$ cat config.mk
export PLATFORM = ihp-sg13g2
export DESIGN_NAME = uart_verici
export DESIGN_NICKNAME = d
export VERILOG_FILES = /design/src/rtl/uart_verici.sv
export SDC_FILE = /design/constraint.sdc
export NUM_CORES = 1
export LEC_CHECK = 0
export BUFFER_PORTS_ARGS = -buffer_cell sg13g2_buf_2
export CAP_MARGIN = 20
export CORE_MARGIN = 24
export CORE_UTILIZATION = 53
export DETAILED_ROUTE_END_ITERATION = 16
export PLACE_DENSITY = 0.77
export SLEW_MARGIN = 20
export SYNTH_ARGS = -nofsm -noshare
export SYNTH_HDL_FRONTEND = slang
export SYNTH_SLANG_ARGS = --single-unit
$ cat constraint.sdc
create_clock -name clk_i -period 1.4 [get_ports clk_i]
set_input_delay 0.42 -clock clk_i [delete_from_list [all_inputs] [get_ports clk_i]]
set_output_delay 0.42 -clock clk_i [all_outputs]
set_load 0.005 [all_outputs]
$ cat src/rtl/uart_verici.sv
// UART transmitter: bytes enter a small FIFO and leave as start, 8 data bits LSB first, then stop bits.
// Latency: tx_o falls one cycle after a byte is accepted while idle; hazir_o is low only while the FIFO is full.
module uart_verici #(
    parameter int FIFO_DERINLIK = 4,
    parameter int STOP_BIT      = 1
) (
    input  logic        clk_i,
    input  logic        rstn_i,
    input  logic [7:0]  gonderilecek_veri_i,
    input  logic        gonderilecek_gecerli_i,
    output logic        hazir_o,
    input  logic [15:0] baud_div_i,
    output logic        mesgul_o,
    output logic        tx_o
);
    localparam int AW = $clog2(FIFO_DERINLIK);
    localparam int CW = AW + 1;
    localparam logic STOP_SON = 1'(STOP_BIT - 1);

    typedef enum logic [1:0] {BOSTA, START, VERI, STOP} durum_t;

    logic [7:0]    mem_q [FIFO_DERINLIK];
    logic [AW-1:0] wr_ptr_q, wr_ptr_d, rd_ptr_q, rd_ptr_d;
    logic [CW-1:0] count_q, count_d;
    durum_t        state_q, state_d;
    logic [15:0]   baud_q, baud_d, cnt_q, cnt_d;
    logic [2:0]    bit_idx_q, bit_idx_d;
    logic          stop_cnt_q, stop_cnt_d;
    logic [7:0]    shift_q, shift_d;
    logic          tx_q, tx_d, mesgul_q, mesgul_d;
    logic          push, pop, fifo_bos, bit_son;

    assign hazir_o  = (count_q != CW'(FIFO_DERINLIK));
    assign mesgul_o = mesgul_q;
    assign tx_o     = tx_q;

    always_comb begin
        push       = gonderilecek_gecerli_i & hazir_o;
        pop        = 1'b0;
        fifo_bos   = (count_q == '0);
        bit_son    = (cnt_q == baud_q);
        state_d    = state_q;
        baud_d     = baud_q;
        cnt_d      = bit_son ? 16'd0 : cnt_q + 16'd1;
        bit_idx_d  = bit_idx_q;
        stop_cnt_d = stop_cnt_q;
        shift_d    = shift_q;
        tx_d       = tx_q;
        wr_ptr_d   = wr_ptr_q;
        rd_ptr_d   = rd_ptr_q;

        case (state_q)
            BOSTA: begin
                tx_d  = 1'b1;
                cnt_d = 16'd0;
                if (!fifo_bos) begin
                    pop     = 1'b1;
                    state_d = START;
                    tx_d    = 1'b0;
                end
            end
            START: begin
                if (bit_son) begin
                    state_d   = VERI;
                    bit_idx_d = 3'd0;
                    tx_d      = shift_q[0];
                end
            end
            VERI: begin
                if (bit_son) begin
                    if (bit_idx_q == 3'd7) begin
                        state_d    = STOP;
                        stop_cnt_d = 1'b0;
                        tx_d       = 1'b1;
                    end else begin
                        bit_idx_d = bit_idx_q + 3'd1;
                        tx_d      = shift_q[bit_idx_q + 3'd1];
                    end
                end
            end
            STOP: begin
                if (bit_son) begin
                    if (stop_cnt_q == STOP_SON) begin
                        // Chain straight into the next start bit when more data is waiting.
                        if (!fifo_bos) begin
                            pop     = 1'b1;
                            state_d = START;
                            tx_d    = 1'b0;
                        end else begin
                            state_d = BOSTA;
                            tx_d    = 1'b1;
                        end
                    end else begin
                        stop_cnt_d = stop_cnt_q + 1'b1;
                    end
                end
            end
            default: state_d = BOSTA;
        endcase

        // Frame start: load the head byte and freeze the bit period for the whole frame.
        if (pop) begin
            shift_d  = mem_q[rd_ptr_q];
            rd_ptr_d = rd_ptr_q + AW'(1);
            baud_d   = baud_div_i;
            cnt_d    = 16'd0;
        end
        if (push) begin
            wr_ptr_d = wr_ptr_q + AW'(1);
        end
        count_d  = count_q + CW'(push) - CW'(pop);
        mesgul_d = (state_d != BOSTA) || (count_d != '0);
    end

    always_ff @(posedge clk_i) begin
        if (push) begin
            mem_q[wr_ptr_q] <= gonderilecek_veri_i;
        end
    end

    always_ff @(posedge clk_i or negedge rstn_i) begin
        if (!rstn_i) begin
            state_q    <= BOSTA;
            wr_ptr_q   <= '0;
            rd_ptr_q   <= '0;
            count_q    <= '0;
            baud_q     <= 16'd0;
            cnt_q      <= 16'd0;
            bit_idx_q  <= 3'd0;
            stop_cnt_q <= 1'b0;
            shift_q    <= 8'd0;
            tx_q       <= 1'b1;
            mesgul_q   <= 1'b0;
        end else begin
            state_q    <= state_d;
            wr_ptr_q   <= wr_ptr_d;
            rd_ptr_q   <= rd_ptr_d;
            count_q    <= count_d;
            baud_q     <= baud_d;
            cnt_q      <= cnt_d;
            bit_idx_q  <= bit_idx_d;
            stop_cnt_q <= stop_cnt_d;
            shift_q    <= shift_d;
            tx_q       <= tx_d;
            mesgul_q   <= mesgul_d;
        end
    end
endmodule

=== After elaboration in Yosys (flattened, before gate mapping) ===
Memory sizes are Yosys's and may differ from the RTL's. A register that Yosys moved wholly into a read port is not among the register bits.
Index checks and enable logic that the tools add are counted.

* Word-level logic and storage cells: 78
* Bits of input ports: 27
* Output and inout port bits: 3
* Memory bits (writable): 32
* Register bits: 47
* Memories: 1

* Equality and inequality tests: 12
* $lt $le $gt $ge: 1
* $add $sub $neg: 7
* Muxes and demuxes: 35
* Bitwise operators: 1
* Reductions and logical operators: 11

{| class="wikitable"
|+ Memory list
! name !! depth !! width !! rd ports !! clocked after Yosys merged registers in !! write ports !! RTL line !! RTL
|-
| mem_q || 4 || 8 || 1 || 1 || 1 || 22 || <nowiki>logic [7:0] mem_q [FIFO_DERINLIK];</nowiki>
|}

{| class="wikitable"
|+ Operators by type and width
! cell !! count
|-
| $mux 16 || 3
|-
| $mux 1 || 17
|-
| $add 16x1->16 const B || 1
|-
| $eq 16x16->1 || 1
|-
| $mux 2 || 6
|-
| $ne 2x2->1 const B || 6
|-
| $reduce_and 4->1 || 3
|-
| $mux 3 || 3
|-
| $pmux 2 s4 || 1
|-
| $pmux 3 s2 || 1
|-
| $reduce_bool 2->1 || 3
|-
| $add 2x1->2 const B || 2
|-
| $eq 2x2->1 const B || 2
|-
| $lt 3x4->1 const B || 1
|-
| $pmux 1 s2 || 2
|-
| $pmux 1 s4 || 1
|-
| $add 3x1->3 || 1
|-
| $add 3x1->3 const B || 1
|-
| $bmux 1 s3 || 1
|-
| $eq 3x3->1 const B || 1
|-
| $logic_not 3->1 || 1
|-
| $ne 3x3->1 const B || 1
|-
| $reduce_bool 3->1 || 1
|-
| $sub 3x1->3 || 1
|-
| 6 further kinds || 6
|}

=== Logic depth before layout (Yosys ltp) ===
Gate-level depths: netlist of run 1.

* Depth after elaboration: 8
* Depth in mapped cells: 8
* Mapped depth without buffers: 6

=== Worst setup path before layout of run 1 ===
OpenSTA, ideal clock, no wires.

* Kind: reg-to-reg
* Start: reg cnt_q[0]
* End: reg cnt_q[15]
* Setup time: 0.124 ns
* Path slack: 0.064 ns
* Cell stages (with the launch flop): 7
* Buffers on the path: 0
* Data required time: 1.276 ns
* Arrival time: 1.212 ns
* Path through: dfrbpq_1 -> and4_2 -> and4_1 -> and3_2 -> nand4_1 -> or3_1 -> a21oi_1

* Longest elaborated chain between the ends: 4
* Elaborated cells on any way between the ends: 7

{| class="wikitable"
|+ RTL lines
! what !! RTL line !! RTL
|-
| start, declared || 26 || <nowiki>logic [15:0] baud_q, baud_d, cnt_q, cnt_d;</nowiki>
|-
| start signal, assigned || 140 || <nowiki>cnt_q <= cnt_d;</nowiki>
|-
| $add 16x1->16 / $eq 16x16->1 (equally long branches) || 44, 41 ||
|-
| $mux 16 / $mux 1 (equally long branches) || 44, 82 ||
|-
| $mux 16 / $pmux 1 s2 (equally long branches) || 52 || <nowiki>case (state_q)</nowiki>
|-
| $mux 16 (*) || 102 || <nowiki>if (pop) begin</nowiki>
|-
| net cnt_d[15] || 26 ||
|}

Mark *: on every way through the listed nets, which the timed path passes. The rest lies on a longest branch.
A chain may end at the register's enable or synchronous reset.

=== Worst setup path after layout of run 1 ===
* Start: reg cnt_q[15]
* End: reg state_q[0]

* Longest elaborated chain between the ends: 3
* Elaborated cells on any way between the ends: 5

{| class="wikitable"
|+ RTL lines
! what !! RTL line !! RTL
|-
| $eq 16x16->1 (*) || 41 || <nowiki>bit_son = (cnt_q == baud_q);</nowiki>
|-
| $mux 2, on equally long branches || 82, 63, 70 ||
|-
| $pmux 2 s4 (*) || 52 ||
|-
| net state_d[0] || 25 || <nowiki>durum_t state_q, state_d;</nowiki>
|-
| end signal, assigned || 135 || <nowiki>state_q <= state_d;</nowiki>
|-
| end, declared || 25 ||
|}

Marks and branches as above.

==> load_flow_metrics.sql, run 1 <==
INSERT INTO impl_metrics (metric_group, metric, value, unit) VALUES
('floorplan', 'pin_count', '30', ''),
('floorplan', 'placement_rows', '30', ''),
('timing', 'layout_min_cycle_time', '1383', 'ps'),
('cts', 'htreeDepth', '4', ''),
('timing', 'max_clock_freq', '723.3', 'MHz'),
('worst_hold_path', 'hold_path.class', 'in -> reg', ''),
('detailed_routing', 'via_count', '2552', ''),
('logic_synthesis', 'synth_warnings', '1', ''),
('logic_synthesis', 'postSynthCellCount', '312', ''),
('detailed_routing', 'routedLengthmetal2', '5.912', 'mm'),
('detailed_routing', 'detailedRoute.firstIterationViolations', '154', ''),
('timing', 'tightestPinTransition', '278.5', 'ps'),
('critical_path', 'critical_path_peak_fanout', '3', ''),
('logic_synthesis', 'synth_seq_cells', '86', ''),
('cts', 'cts_made_buffers', '17', ''),
('cts', 'clock_path_buffers', '2', ''),
('floorplan', 'initial_core_util', '55.08', '%'),
('pwr', 'part_of_the_power_in_combinational_logic', '14.7', '%'),
('detailed_routing', 'wl_metal3', '5.111', 'mm'),
('run', 'maxCapViolCount', '0', ''),
('critical_path', 'critical_path_class', 'reg -> reg', ''),
('timing', 'finalHoldViolations', '0', ''),
('global_route', 'track_usage', '5.985', '%'),
('outcome', 'outcome', 'complete, but fails checks', ''),
('cts', 'clock_tree_from_tritoncts', 'done', ''),
('detailed_routing', 'detailedRoute.firstPassIterationCount', '4', ''),
('placed_design', 'buffer_ports.inserted', '29', ''),
('critical_path', 'worst_r2r_path_depth', '7', ''),
('cells_and_area', 'post_route_cells_drive_above_1_share', '19.59', '%'),
('timing', 'max-slew-margin-rel', '88.89', '%'),
('logic_synthesis', 'yosys.area.top_type_share', '57.59', '%'),
('cells_and_area', 'final_common_cell', 'sg13g2_dfrbpq_1', ''),
('timing', 'fin_tns_setup', '0', 'ps'),
('detailed_routing', 'drt-wirelength-per-cell', '25.01', 'µm'),
('cells_and_area', 'layout.cells.most_common_list', 'sg13g2_dfrbpq_1 (79), sg13g2_mux2_1 (62), sg13g2_buf_2 (44), sg13g2_buf_1 (35), sg13g2_tiehi (32)', ''),
('pwr', 'ir_worst_vdd', '4.700', 'mV'),
('logic_synthesis', 'netlist-cell-type-count', '34', ''),
('pwr', 'static-leakage-power', '348.8', 'nW'),
('logic_synthesis', 'synth_area_leaders', 'sg13g2_dfrbpq_1 (58%), sg13g2_mux2_1 (15%), sg13g2_xnor2_1 (5.2%), sg13g2_mux4_1 (4.7%), sg13g2_xor2_1 (2.2%)', ''),
('cts', 'clk_tree_root_cell', 'sg13g2_buf_4', ''),
('cells_and_area', 'post_layout_util', '65.70', '%'),
('detailed_routing', 'wl_metal4', '81', 'µm'),
('global_route', 'first_global_vias', '2778', ''),
('critical_path', 'critPathArrivalTime', '1600', 'ps'),
('placed_design', 'instance_area_after_placement', '0.008138', 'mm²'),
('pwr', 'power-per-cell-area', '794.1', 'mW/mm²'),
('detailed_routing', 'routed_wl', '11.11', 'mm'),
('pwr', 'switching_power', '1.263', 'mW'),
('cells_and_area', 'synthToLayoutAreaGrowth', '19.27', '%'),
('logic_synthesis', 'synth_top_cell_by_area', 'sg13g2_dfrbpq_1', ''),
('logic_synthesis', 'synth_area', '0.007316', 'mm²'),
('global_route', 'grt_max_degree', '17', ''),
('timing', 'final-setup-viol-count', '0', ''),
('pwr', 'p_seq_share', '63.6', '%'),
('timing', 'drv_slew', '0', ''),
('timing', 'unrepaired_setup_endpoints_after_global_routing', 'true', ''),
('placed_design', 'finalWeightedCongestion', '0.4606', ''),
('cts', 'cts.hold.buffers_added', '0', ''),
('floorplan', 'die_w', '165.5', 'µm'),
('cts', 'clk_latency_worst_skew_pair', '340', 'ps'),
('timing', 'fanout_violations', '1', ''),
('cells_and_area', 'postLayoutCellArea', '0.008725', 'mm²'),
('worst_hold_path', 'min_path_cells', '2', ''),
('outcome', 'violations_in_the_final_reports', 'fanout limit', ''),
('logic_synthesis', 'synth-seq-area-share', '57.59', '%'),
('detailed_routing', 'antenna_violating_nets_post_route', '0', ''),
('pwr', 'clock_power_share', '21.7', '%'),
('floorplan', 'design.core.area', '0.01328', 'mm²'),
('critical_path', 'cp-end-kind', 'register', ''),
('detailed_routing', 'remaining_drc_errors', '0', ''),
('floorplan', 'tap_cells', '0', '');
-- metal layers --
metal,share of wire (%),track usage (%),vias up
Metal4,0.73,0,0
Metal3,46,9.914,20
Metal1,-,-,1402
Metal5,0,0,-
Metal2,53,14.53,1130
-- worst paths after layout --
path                                from    endpoint  slack (ps)
max reg2reg                    cnt_q[15]  state_q[0]          20
max                            cnt_q[15]  state_q[0]          20
min in group asynchronous         rstn_i  baud_q[13]         350
max in group asynchronous         rstn_i  shift_q[2]         710
min reg2reg                   shift_q[3]  shift_q[3]         320
min                        baud_div_i[0]   baud_q[0]         270
-- area by class of cell --
class,count,area (µm²),area share [%]
clock buffers,17,391.9,4.492
inverters,9,48.99,0.5614
tie cells,32,232.2,2.662
multi-input cells,204,2932,33.60
clock inverters,10,54.43,0.6238
repair buffers,86,840.1,9.628
flip-flops and latches,86,4226,48.43
-- per-stage QoR --
stage               cells  hold slack [ps]  total power [mW]  worst slack, ps
finish                444            269.9             6.929            17.43
global route          444            236.1             7.237           -90.27
CTS                   437            253.9             6.959            4.512
detailed placement    410            310.7             5.448           -26.84
global placement      410            307.7             5.390           -24.60
floorplan             343            296.6             5.108            63.81
-- cells in the mapped netlist --
cell and number:
sg13g2_dfrbpq_1 86, sg13g2_mux2_1 62, sg13g2_xnor2_1 26, sg13g2_nor2_1 20, sg13g2_nand2_1 13, sg13g2_xor2_1 11, sg13g2_inv_1 9, sg13g2_mux4_1 9
sg13g2_a21oi_1 8, sg13g2_and2_1 8, sg13g2_nand3_1 7, sg13g2_nand4_1 7, sg13g2_o21ai_1 7, sg13g2_buf_1 5, sg13g2_nor3_1 5, sg13g2_buf_2 4
sg13g2_a21o_1 3, sg13g2_a221oi_1 2, sg13g2_buf_8 2, sg13g2_nand2b_1 2, sg13g2_nor3_2 2, sg13g2_or2_1 2, sg13g2_a21oi_2 1, sg13g2_and3_1 1
sg13g2_and3_2 1, sg13g2_and4_1 1, sg13g2_and4_2 1, sg13g2_buf_4 1, sg13g2_nand3b_1 1, sg13g2_nor2_2 1, sg13g2_nor2b_1 1, sg13g2_nor4_2 1
sg13g2_or3_1 1, sg13g2_tiehi 1
-- critical path, stage by stage (launching register included) --
cell,delay [ps]
sg13g2_dfrbpq_1,210
sg13g2_xnor2_1,140
sg13g2_nand4_1,140
sg13g2_nor4_2,200
sg13g2_buf_2,130
sg13g2_nand4_1,180
sg13g2_o21ai_1,140
sg13g2_mux2_1,120
-- cells by family after synthesis --
| group | share of synthesized area (%) |
|---|---|
| XOR/XNOR | 7.341 |
| buffers and inverters | 2.505 |
| AO/OA/AOI/OAI | 2.976 |
| multiplexers | 20.06 |
| flip-flops | 57.59 |
| other | 0.09921 |
| AND/OR/NAND/NOR | 9.425 |
-- power by group through the flow --
stage / clock, mW / sequential, mW / combinational [mW]
2_1_floorplan: 0 / 4.36 / 0.751
5_1_grt: 1.65 / 4.46 / 1.13
4_1_cts: 1.53 / 4.40 / 1.02
6_report: 1.50 / 4.41 / 1.02
3_3_place_gp: 0 / 4.41 / 0.977
3_5_place_dp: 0 / 4.44 / 1.01
-- timing repair --
action                                  CTS  global route
endpoints found under the setup margin   23            47
resized for setup                         4            18
cloned                                    0             0
setup buffers                             0             7
pin swaps                                 3             6
-- registers in the layout, summed over array words and instances, names as in the netlist --
name	count
bit_idx_q	3
count_q	3
rd_ptr_q	2
shift_q	8
wr_ptr_q	2
baud_q	16
cnt_q	16
tx_o	1
mesgul_o	1
state_q	2
mem_q	32
(Power assumes the default switching activity.)
==> run 2: changes to the inputs <==
--- a/config.mk
+++ b/config.mk
@@ -5,6 +5,7 @@
 export SDC_FILE = /design/constraint.sdc
 export NUM_CORES = 1
 export LEC_CHECK = 0
+export ABC_AREA = 1
 export BUFFER_PORTS_ARGS = -buffer_cell sg13g2_buf_2
 export CAP_MARGIN = 20
 export CORE_MARGIN = 24
==> run 2 against run 1 <==
  * The run ends with fanout limit, setup timing unresolved
  * Clock skew down 0.65 ps
  * Synthesized cell count up 40%
  * Clock-buffer cell count unchanged
  * Setup slack worse by 35 ps
  * Critical path depth up 6
==> load_flow_metrics.sql, run 2 <==
INSERT INTO impl_metrics (metric_group, metric, value, unit) VALUES
('outcome', 'outcome', 'complete, but fails checks', ''),
('outcome', 'violations_in_the_final_reports', 'fanout limit, setup timing', ''),
('critical_path', 'critical_path_peak_fanout', '3', ''),
('logic_synthesis', 'syn-mean-instance-area', '16.75', 'µm²'),
('logic_synthesis', 'synth_top_cell_by_area', 'sg13g2_dfrbpq_1', ''),
('logic_synthesis', 'dominantRegCellSynth', 'sg13g2_dfrbpq_1', ''),
('pwr', 'part_of_the_power_in_combinational_logic', '23.6', '%'),
('logic_synthesis', 'synth_compound_area_share', '11.11', '%'),
('pwr', 'static-leakage-power', '333.8', 'nW'),
('logic_synthesis', 'post-synth-top-count-cell', 'sg13g2_dfrbpq_1', ''),
('cells_and_area', 'largest_registers', 'mem_q: 32 flops, baud_q: 16 flops, cnt_q: 16 flops', ''),
('logic_synthesis', 'synth_area', '0.007319', 'mm²'),
('cells_and_area', 'layout.cells.most_common_list', 'sg13g2_dfrbpq_1 (76), sg13g2_o21ai_1 (65), sg13g2_nand2_1 (57), sg13g2_inv_1 (56), sg13g2_buf_1 (49)', ''),
('timing', 'unrepaired_setup_endpoints_after_global_routing', 'true', ''),
('cts', 'number_of_clock_sinks', '86', ''),
('cells_and_area', 'post_route_cells_drive_above_1_share', '17.91', '%'),
('global_route', 'track_usage', '6.350', '%'),
('timing', 'timing.hold.ws', '268.2', 'ps'),
('placed_design', 'buffer_ports.inserted', '29', ''),
('detailed_routing', 'via_count', '3251', ''),
('pwr', 'p_seq_share', '58.8', '%'),
('logic_synthesis', 'postSynthCellCount', '437', ''),
('cts', 'clock_tree_from_tritoncts', 'done', ''),
('worst_hold_path', 'min_path_cells', '3', ''),
('pwr', 'power_switching_share', '24.80', '%'),
('logic_synthesis', 'yosys.area_share.simple', '16.96', '%'),
('critical_path', 'worst_setup_path_start_kind', 'register', ''),
('logic_synthesis', 'synth-seq-area-share', '57.56', '%'),
('floorplan', 'die_height', '165.5', 'µm'),
('detailed_routing', 'drt-wirelength-per-cell', '21.41', 'µm'),
('critical_path', 'critical_path_class', 'reg -> reg', ''),
('timing', 'fanout_violations', '1', ''),
('critical_path', 'critPathArrivalTime', '1630', 'ps'),
('detailed_routing', 'detailedRoute.firstIterationViolations', '228', ''),
('timing', 'finalCritPeriodShare', '101.2', '%'),
('floorplan', 'design.core.area', '0.01328', 'mm²'),
('cts', 'cts_made_buffers', '17', ''),
('timing', 'finalHoldViolations', '0', ''),
('run', 'maxCapViolCount', '0', ''),
('detailed_routing', 'viasPerCell', '5.654', ''),
('logic_synthesis', 'synth_seq_cells', '86', ''),
('detailed_routing', 'routed_wl', '12.31', 'mm'),
('detailed_routing', 'antenna_violating_nets_post_route', '0', ''),
('cts', 'clk_latency_worst_skew_pair', '330', 'ps'),
('logic_synthesis', 'post_synth_mux_area_share', '4.710', '%'),
('cts', 'clock_path_buffers', '2', ''),
('cells_and_area', 'flip_flop_count_of_the_largest_register_after_layout', '32', ''),
('pwr', 'switching_power', '2.127', 'mW'),
('detailed_routing', 'remaining_drc_errors', '0', ''),
('global_route', 'grt_overflow', '0', ''),
('global_route', 'antenna_found_initial', '0', ''),
('critical_path', 'worst_r2r_path_depth', '13', ''),
('logic_synthesis', 'combinational_family_with_the_most_area_after_synthesis', 'simple AND/OR/NAND/NOR gates', ''),
('global_route', 'grt_max_degree', '17', ''),
('floorplan', 'placement_rows', '30', ''),
('logic_synthesis', 'synth_warnings', '1', ''),
('logic_synthesis', 'netlist-cell-type-count', '25', ''),
('logic_synthesis', 'synth_top_cells_by_count', 'sg13g2_dfrbpq_1 (86), sg13g2_nand2_1 (66), sg13g2_o21ai_1 (65), sg13g2_inv_1 (52), sg13g2_nor2_1 (49)', ''),
('worst_hold_path', 'hold_path.class', 'in -> reg', ''),
('cells_and_area', 'max_flop_register', 'mem_q', ''),
('pwr', 'power-per-cell-area', '973.2', 'mW/mm²'),
('logic_synthesis', 'synth_area_leaders', 'sg13g2_dfrbpq_1 (58%), sg13g2_o21ai_1 (8.1%), sg13g2_nand2_1 (6.5%), sg13g2_nor2_1 (4.9%), sg13g2_mux2_1 (4.7%)', ''),
('pwr', 'report.power.total', '8.578', 'mW'),
('cts', 'clock_transition_at_path_regs', '30', 'ps'),
('floorplan', 'pin_count', '30', ''),
('cells_and_area', 'nNetsFinal', '594', ''),
('timing', 'worst_path_setup_slack_after_routing', '-17.37', 'ps'),
('timing', 'drv_slew', '0', ''),
('detailed_routing', 'detailedRoute.firstPassIterationCount', '4', ''),
('cells_and_area', 'synthToLayoutAreaGrowth', '20.43', '%'),
('floorplan', 'initial_core_util', '55.11', '%'),
('placed_design', 'placedCellCount', '532', ''),
('cts', 'clk_tree_root_cell', 'sg13g2_buf_4', ''),
('global_route', 'first_global_vias', '3320', ''),
('pwr', 'ir_worst_vdd', '12.70', 'mV'),
('pwr', 'internal-power', '6.451', 'mW'),
('floorplan', 'die_w', '165.5', 'µm'),
('timing', 'max_clock_freq', '705.5', 'MHz'),
('logic_synthesis', 'yosys.area.top_type_share', '57.56', '%'),
('timing', 'fin_skew', '3.169', 'ps'),
('timing', 'final-setup-viol-count', '1', ''),
('pwr', 'clock_power_share', '17.6', '%'),
('global_route', 'grt_first_pass_wirelength', '19.69', 'mm'),
('placed_design', 'place_hpwl', '9.269', 'mm'),
('floorplan', 'dieArea', '0.02740', 'mm²'),
('cells_and_area', 'final_common_cell', 'sg13g2_dfrbpq_1', ''),
('timing', 'tightestPinTransition', '223.6', 'ps'),
('critical_path', 'cp-end-kind', 'register', ''),
('timing', 'max-slew-margin-rel', '91.08', '%'),
('logic_synthesis', 'synth-xor-area-share', '4.165', '%'),
('placed_design', 'finalWeightedCongestion', '0.4718', ''),
('cells_and_area', 'insertedDiodeCount', '0', ''),
('cts', 'htreeDepth', '4', ''),
('cells_and_area', 'final-instance-count-excl-fill', '575', ''),
('floorplan', 'tap_cells', '0', ''),
('critical_path', 'crit_required', '1620', 'ps'),
('timing', 'layout_min_cycle_time', '1417', 'ps'),
('placed_design', 'pre_cts_ws', '-44.53', 'ps');
## run 2: changes by cell type in the layout (fill, tap and decap cells not counted), sizes merged, moves of 8 or more
cell	delta
mux2	-43
xnor2	-19
nor2	+28
buf	+9
o21ai	+58
mux4	-9
nor3	+11
a21oi	+13
nand2	+54
inv	+43
and2	-8
## run 2: metal layers
| layer | part of all wire (%) | vias up | routed length, µm | global-route usage [%] |
|---|---|---|---|---|
| Metal4 | 3.9 | 0 | 486 | 0.2522 |
| Metal1 | - | 1729 | - | - |
| Metal2 | 55 | 1442 | 6758 | 16.63 |
| Metal5 | 0 | - | 0 | 0 |
| Metal3 | 41 | 80 | 5068 | 9.380 |
## run 2: worst paths after layout
path / slack, ps / from / endpoint
setup / recovery: -20 / cnt_q[0] / count_q[2]
hold / removal: 270 / baud_div_i[13] / baud_q[13]
setup reg to reg: -20 / cnt_q[0] / count_q[2]
hold reg to reg: 280 / wr_ptr_q[0] / wr_ptr_q[0]
max in group asynchronous: 680 / rstn_i / cnt_q[4]
min in group asynchronous: 310 / rstn_i / mesgul_o
## run 2: timing repair
action | CTS | global route
gates resized for setup | 5 | 33
hold buffers | 0 | 0
setup buffers | 4 | 13
pin swaps | 3 | 18
setup endpoints to repair | 12 | 39
## run 2: metrics by stage
| step | util, % | area, µm² | setup TNS, ps |
|---|---|---|---|
| 2_1_floorplan | - | 7544 | 0 |
| 5_1_grt | 66.37 | 8814 | -634.7 |
| 6_report | 66.37 | 8814 | -17.37 |
| 3_5_place_dp | 61.31 | 8143 | -44.53 |
| 3_3_place_gp | 61.31 | 8143 | 0 |
| 4_1_cts | 65.03 | 8637 | 0 |
## run 2: cell type report
class                   count  area [µm²]
multi-input cells         283        2778
flip-flops and latches     86        4231
repair buffers             95       832.8
inverters                  52       293.9
tie cells                  32       232.2
clock inverters            10       54.43
fillers                   640        4467
clock buffers              17       391.9
## run 2: worst max-delay path, stage by stage, from the launching register on
cell and delay, ps:
sg13g2_dfrbpq_2 200, sg13g2_xor2_1 150, sg13g2_nor2_1 100, sg13g2_nand2_1 70, sg13g2_nor2_2 60, sg13g2_nand2_2 60
sg13g2_nand2_2 50, sg13g2_nand3_1 110, sg13g2_buf_2 120, sg13g2_xnor2_1 130, sg13g2_nand2_1 110, sg13g2_nand2_1 50
sg13g2_nand2_1 50, sg13g2_nand2_1 30
## run 2: kinds of logic (layout without fill, tap and decap cells)
family                    count (synthesis)  after routing
and+or+nand+nor                         154            154
muxes                                    19             19
xor gates and xnor gates                 21             21
AOI/OAI and AO/OA                        89             89
buffers and inverters                    67            174
other                                     1             32
DFF                                      86             86
## run 2: power by group through the flow
stage / clock network, mW / logic [mW] / registers (mW)
2_1_floorplan: 0 / 1.34 / 4.93
3_3_place_gp: 0 / 1.78 / 5.02
3_5_place_dp: 0 / 1.87 / 5.05
4_1_cts: 1.54 / 1.90 / 5.03
5_1_grt: 1.65 / 2.28 / 5.13
6_report: 1.51 / 2.03 / 5.05
==> run 3: changes to the inputs <==
--- a/config.mk
+++ b/config.mk
@@ -12,7 +12,9 @@
 export CORE_UTILIZATION = 53
 export DETAILED_ROUTE_END_ITERATION = 16
 export PLACE_DENSITY = 0.77
+export REMOVE_ABC_BUFFERS = 1
 export SLEW_MARGIN = 20
 export SYNTH_ARGS = -nofsm -noshare
 export SYNTH_HDL_FRONTEND = slang
 export SYNTH_SLANG_ARGS = --single-unit
+export TNS_END_PERCENT = 1
==> run 3 against run 2 <==
  * The flow finishes with violations (fanout limit)
  * Maximum frequency increased by 6.2%
  * Global-route usage decreased by 0.33 points
  * Total power decreased by 2.0%
  * Cell count decreased by 2.1%
  * Critical path type unchanged
  * Largest power group unchanged
==> load_flow_metrics.sql, run 3 (synthesis results as in run 2) <==
INSERT INTO impl_metrics (metric_group, metric, value, unit) VALUES
('cts', 'clock_tree_from_tritoncts', 'done', ''),
('cells_and_area', 'final.fill_count', '637', ''),
('global_route', 'grt_max_degree', '17', ''),
('cts', 'clock_transition_at_path_regs', '30', 'ps'),
('worst_hold_path', 'start_point_of_the_worst_hold_path', 'baud_div_i[3]', ''),
('detailed_routing', 'antenna_violating_nets_post_route', '0', ''),
('cells_and_area', 'max_flop_register', 'mem_q', ''),
('floorplan', 'die_height', '165.5', 'µm'),
('timing', 'max-slew-margin-rel', '86.11', '%'),
('global_route', 'track_usage', '6.022', '%'),
('global_route', 'global_route.usage.metal3', '9.224', '%'),
('cells_and_area', 'nNetsFinal', '582', ''),
('timing', 'final-setup-viol-count', '0', ''),
('floorplan', 'die_w', '165.5', 'µm'),
('detailed_routing', 'detailedRoute.firstIterationViolations', '172', ''),
('floorplan', 'design.core.area', '0.01328', 'mm²'),
('timing', 'max_clock_freq', '749.2', 'MHz'),
('placed_design', 'finalWeightedCongestion', '0.4730', ''),
('cells_and_area', 'flip_flop_count_of_the_largest_register_after_layout', '32', ''),
('cells_and_area', 'post_layout_util', '65.57', '%'),
('cells_and_area', 'insertedDiodeCount', '0', ''),
('run', 'maxCapViolCount', '0', ''),
('floorplan', 'tap_cells', '0', ''),
('cells_and_area', 'postLayoutCellArea', '0.008709', 'mm²'),
('placed_design', 'place_hpwl', '8.506', 'mm'),
('detailed_routing', 'viasPerCell', '5.536', ''),
('critical_path', 'r2r-start', 'cnt_q[10]', ''),
('cts', 'clk_tree_root_cell', 'sg13g2_buf_4', ''),
('timing', 'drv_slew', '0', ''),
('global_route', 'grt_util_metal4', '0.05044', '%'),
('cells_and_area', 'multi_input_comb_area', '0.002749', 'mm²'),
('detailed_routing', 'via_count', '3117', ''),
('detailed_routing', 'detailedRoute.firstPassIterationCount', '4', ''),
('cells_and_area', 'largest_registers', 'mem_q: 32 flops, baud_q: 16 flops, cnt_q: 16 flops', ''),
('pwr', 'report.power.total', '8.410', 'mW'),
('cts', 'cts_made_buffers', '17', ''),
('cells_and_area', 'synthToLayoutAreaGrowth', '18.99', '%'),
('cts', 'clock_path_buffers', '2', ''),
('critical_path', 'critical_path_peak_fanout', '4', ''),
('timing', 'fin_skew', '5.366', 'ps'),
('detailed_routing', 'routedLengthmetal2', '6.375', 'mm'),
('cells_and_area', 'layout.area.seq', '0.004244', 'mm²'),
('pwr', 'static-leakage-power', '339.6', 'nW'),
('detailed_routing', 'drt-wirelength-per-cell', '20.16', 'µm'),
('outcome', 'violations_in_the_final_reports', 'fanout limit', ''),
('outcome', 'outcome', 'complete, but fails checks', ''),
('floorplan', 'dieArea', '0.02740', 'mm²'),
('placed_design', 'buffer_ports.inserted', '29', ''),
('critical_path', 'critical_path.startpoint', 'cnt_q[10]', ''),
('timing', 'finalHoldViolations', '0', ''),
('critical_path', 'cp-end-kind', 'register', ''),
('pwr', 'ir_worst_vdd', '13.10', 'mV'),
('floorplan', 'placement_rows', '30', ''),
('critical_path', 'crit_required', '1620', 'ps'),
('cells_and_area', 'post_route_cells_drive_above_1_share', '17.94', '%'),
('cts', 'clk_latency_worst_skew_pair', '340', 'ps'),
('timing', 'fanout_violations', '1', ''),
('detailed_routing', 'wl_metal4', '228', 'µm'),
('timing', 'unrepaired_setup_endpoints_after_global_routing', 'true', ''),
('global_route', 'busiest_layer', 'Metal2', ''),
('critical_path', 'worst_setup_path_start_kind', 'register', ''),
('detailed_routing', 'remaining_drc_errors', '0', ''),
('detailed_routing', 'routed_wl', '11.35', 'mm'),
('global_route', 'grt_overflow', '0', ''),
('critical_path', 'critPathArrivalTime', '1560', 'ps'),
('critical_path', 'critical_path_class', 'reg -> reg', ''),
('floorplan', 'pin_count', '30', ''),
('global_route', 'grt_first_pass_wirelength', '18.89', 'mm'),
('global_route', 'antenna_found_initial', '0', ''),
('cts', 'number_of_clock_sinks', '86', ''),
('cells_and_area', 'final_common_cell', 'sg13g2_dfrbpq_1', ''),
('global_route', 'first_global_vias', '3262', ''),
('placed_design', 'instance_area_after_placement', '0.008136', 'mm²'),
('worst_hold_path', 'hold_path.class', 'in -> reg', ''),
('timing', 'finalCritPeriodShare', '95.34', '%'),
('cells_and_area', 'layout.cells.most_common_list', 'sg13g2_dfrbpq_1 (69), sg13g2_o21ai_1 (65), sg13g2_nand2_1 (61), sg13g2_inv_1 (60), sg13g2_nor2_1 (43)', ''),
('timing', 'tightestPinTransition', '348.3', 'ps'),
('global_route', 'groute.layer.metal2.usage', '15.53', '%'),
('cts', 'htreeDepth', '4', ''),
('pwr', 'power-per-cell-area', '965.7', 'mW/mm²'),
('timing', 'layout_min_cycle_time', '1335', 'ps'),
('floorplan', 'initial_core_util', '55.11', '%'),
('detailed_routing', 'wl_metal3', '4.748', 'mm'),
('timing', 'fin_tns_setup', '0', 'ps');
-- run 3: cell types whose count changed in the layout (fill, tap and decap cells not counted), sizes merged --
cell,delta
buf,-12
-- run 3: critical path: stages (launching register included) --
cell	delay (ps)
sg13g2_dfrbpq_2	210
sg13g2_xor2_1	110
sg13g2_nor2_1	90
sg13g2_nand2_1	90
sg13g2_nor2_2	70
sg13g2_nand2_2	80
sg13g2_nand2_2	50
sg13g2_nand3_1	80
sg13g2_buf_4	100
sg13g2_buf_1	80
sg13g2_buf_1	80
sg13g2_nand2_2	40
sg13g2_nand2_1	50
sg13g2_nand2_1	40
sg13g2_nand2_1	50
-- run 3: repair_timing --
item / 4_1_cts / 5_1_grt
setup endpoints to repair: 1 / 38
hold buffers: 0 / 0
gates resized for setup: 1 / 32
setup buffers: 4 / 1
pin swaps: 1 / 9
-- run 3: per-layer routing --
metal	up-vias	share of wire, %
Metal1	1706	-
Metal2	1360	56
Metal3	51	42
Metal4	0	2.0
Metal5	-	0
-- run 3: worst paths after layout --
kind                         endpoint  slack, ps  depth (start not counted)
min                         baud_q[3]        270                          3
min reg2reg                  cnt_q[0]        280                          1
max reg2reg                count_q[2]         70                         14
max                        count_q[2]         70                         14
max in group asynchronous   baud_q[6]        710                          3
min in group asynchronous  baud_q[11]        320                          1
-- run 3: report_power, final --
group	internal [mW]	switching, mW
Clock	0.883	0.630
Combinational	0.866	1.00
Sequential	4.66	0.369
-- run 3: stage by stage --
step	setup slack (ps)	hold WS, ps	std cells
floorplan	-414.7	260.5	453
global placement	27.75	273.1	531
detailed placement	-17.29	276.3	531
CTS	10.41	251.6	562
global route	-58.40	248.4	563
finish	65.30	267.9	563
-- run 3: layout make-up --
class                   instances  area share [%]
clock buffers                  17           4.500
clock inverters                10          0.6250
inverters                      52           3.292
multi-input cells             283           31.56
flip-flops and latches         86           48.73
tie cells                      32           2.667
repair buffers                 83           8.625
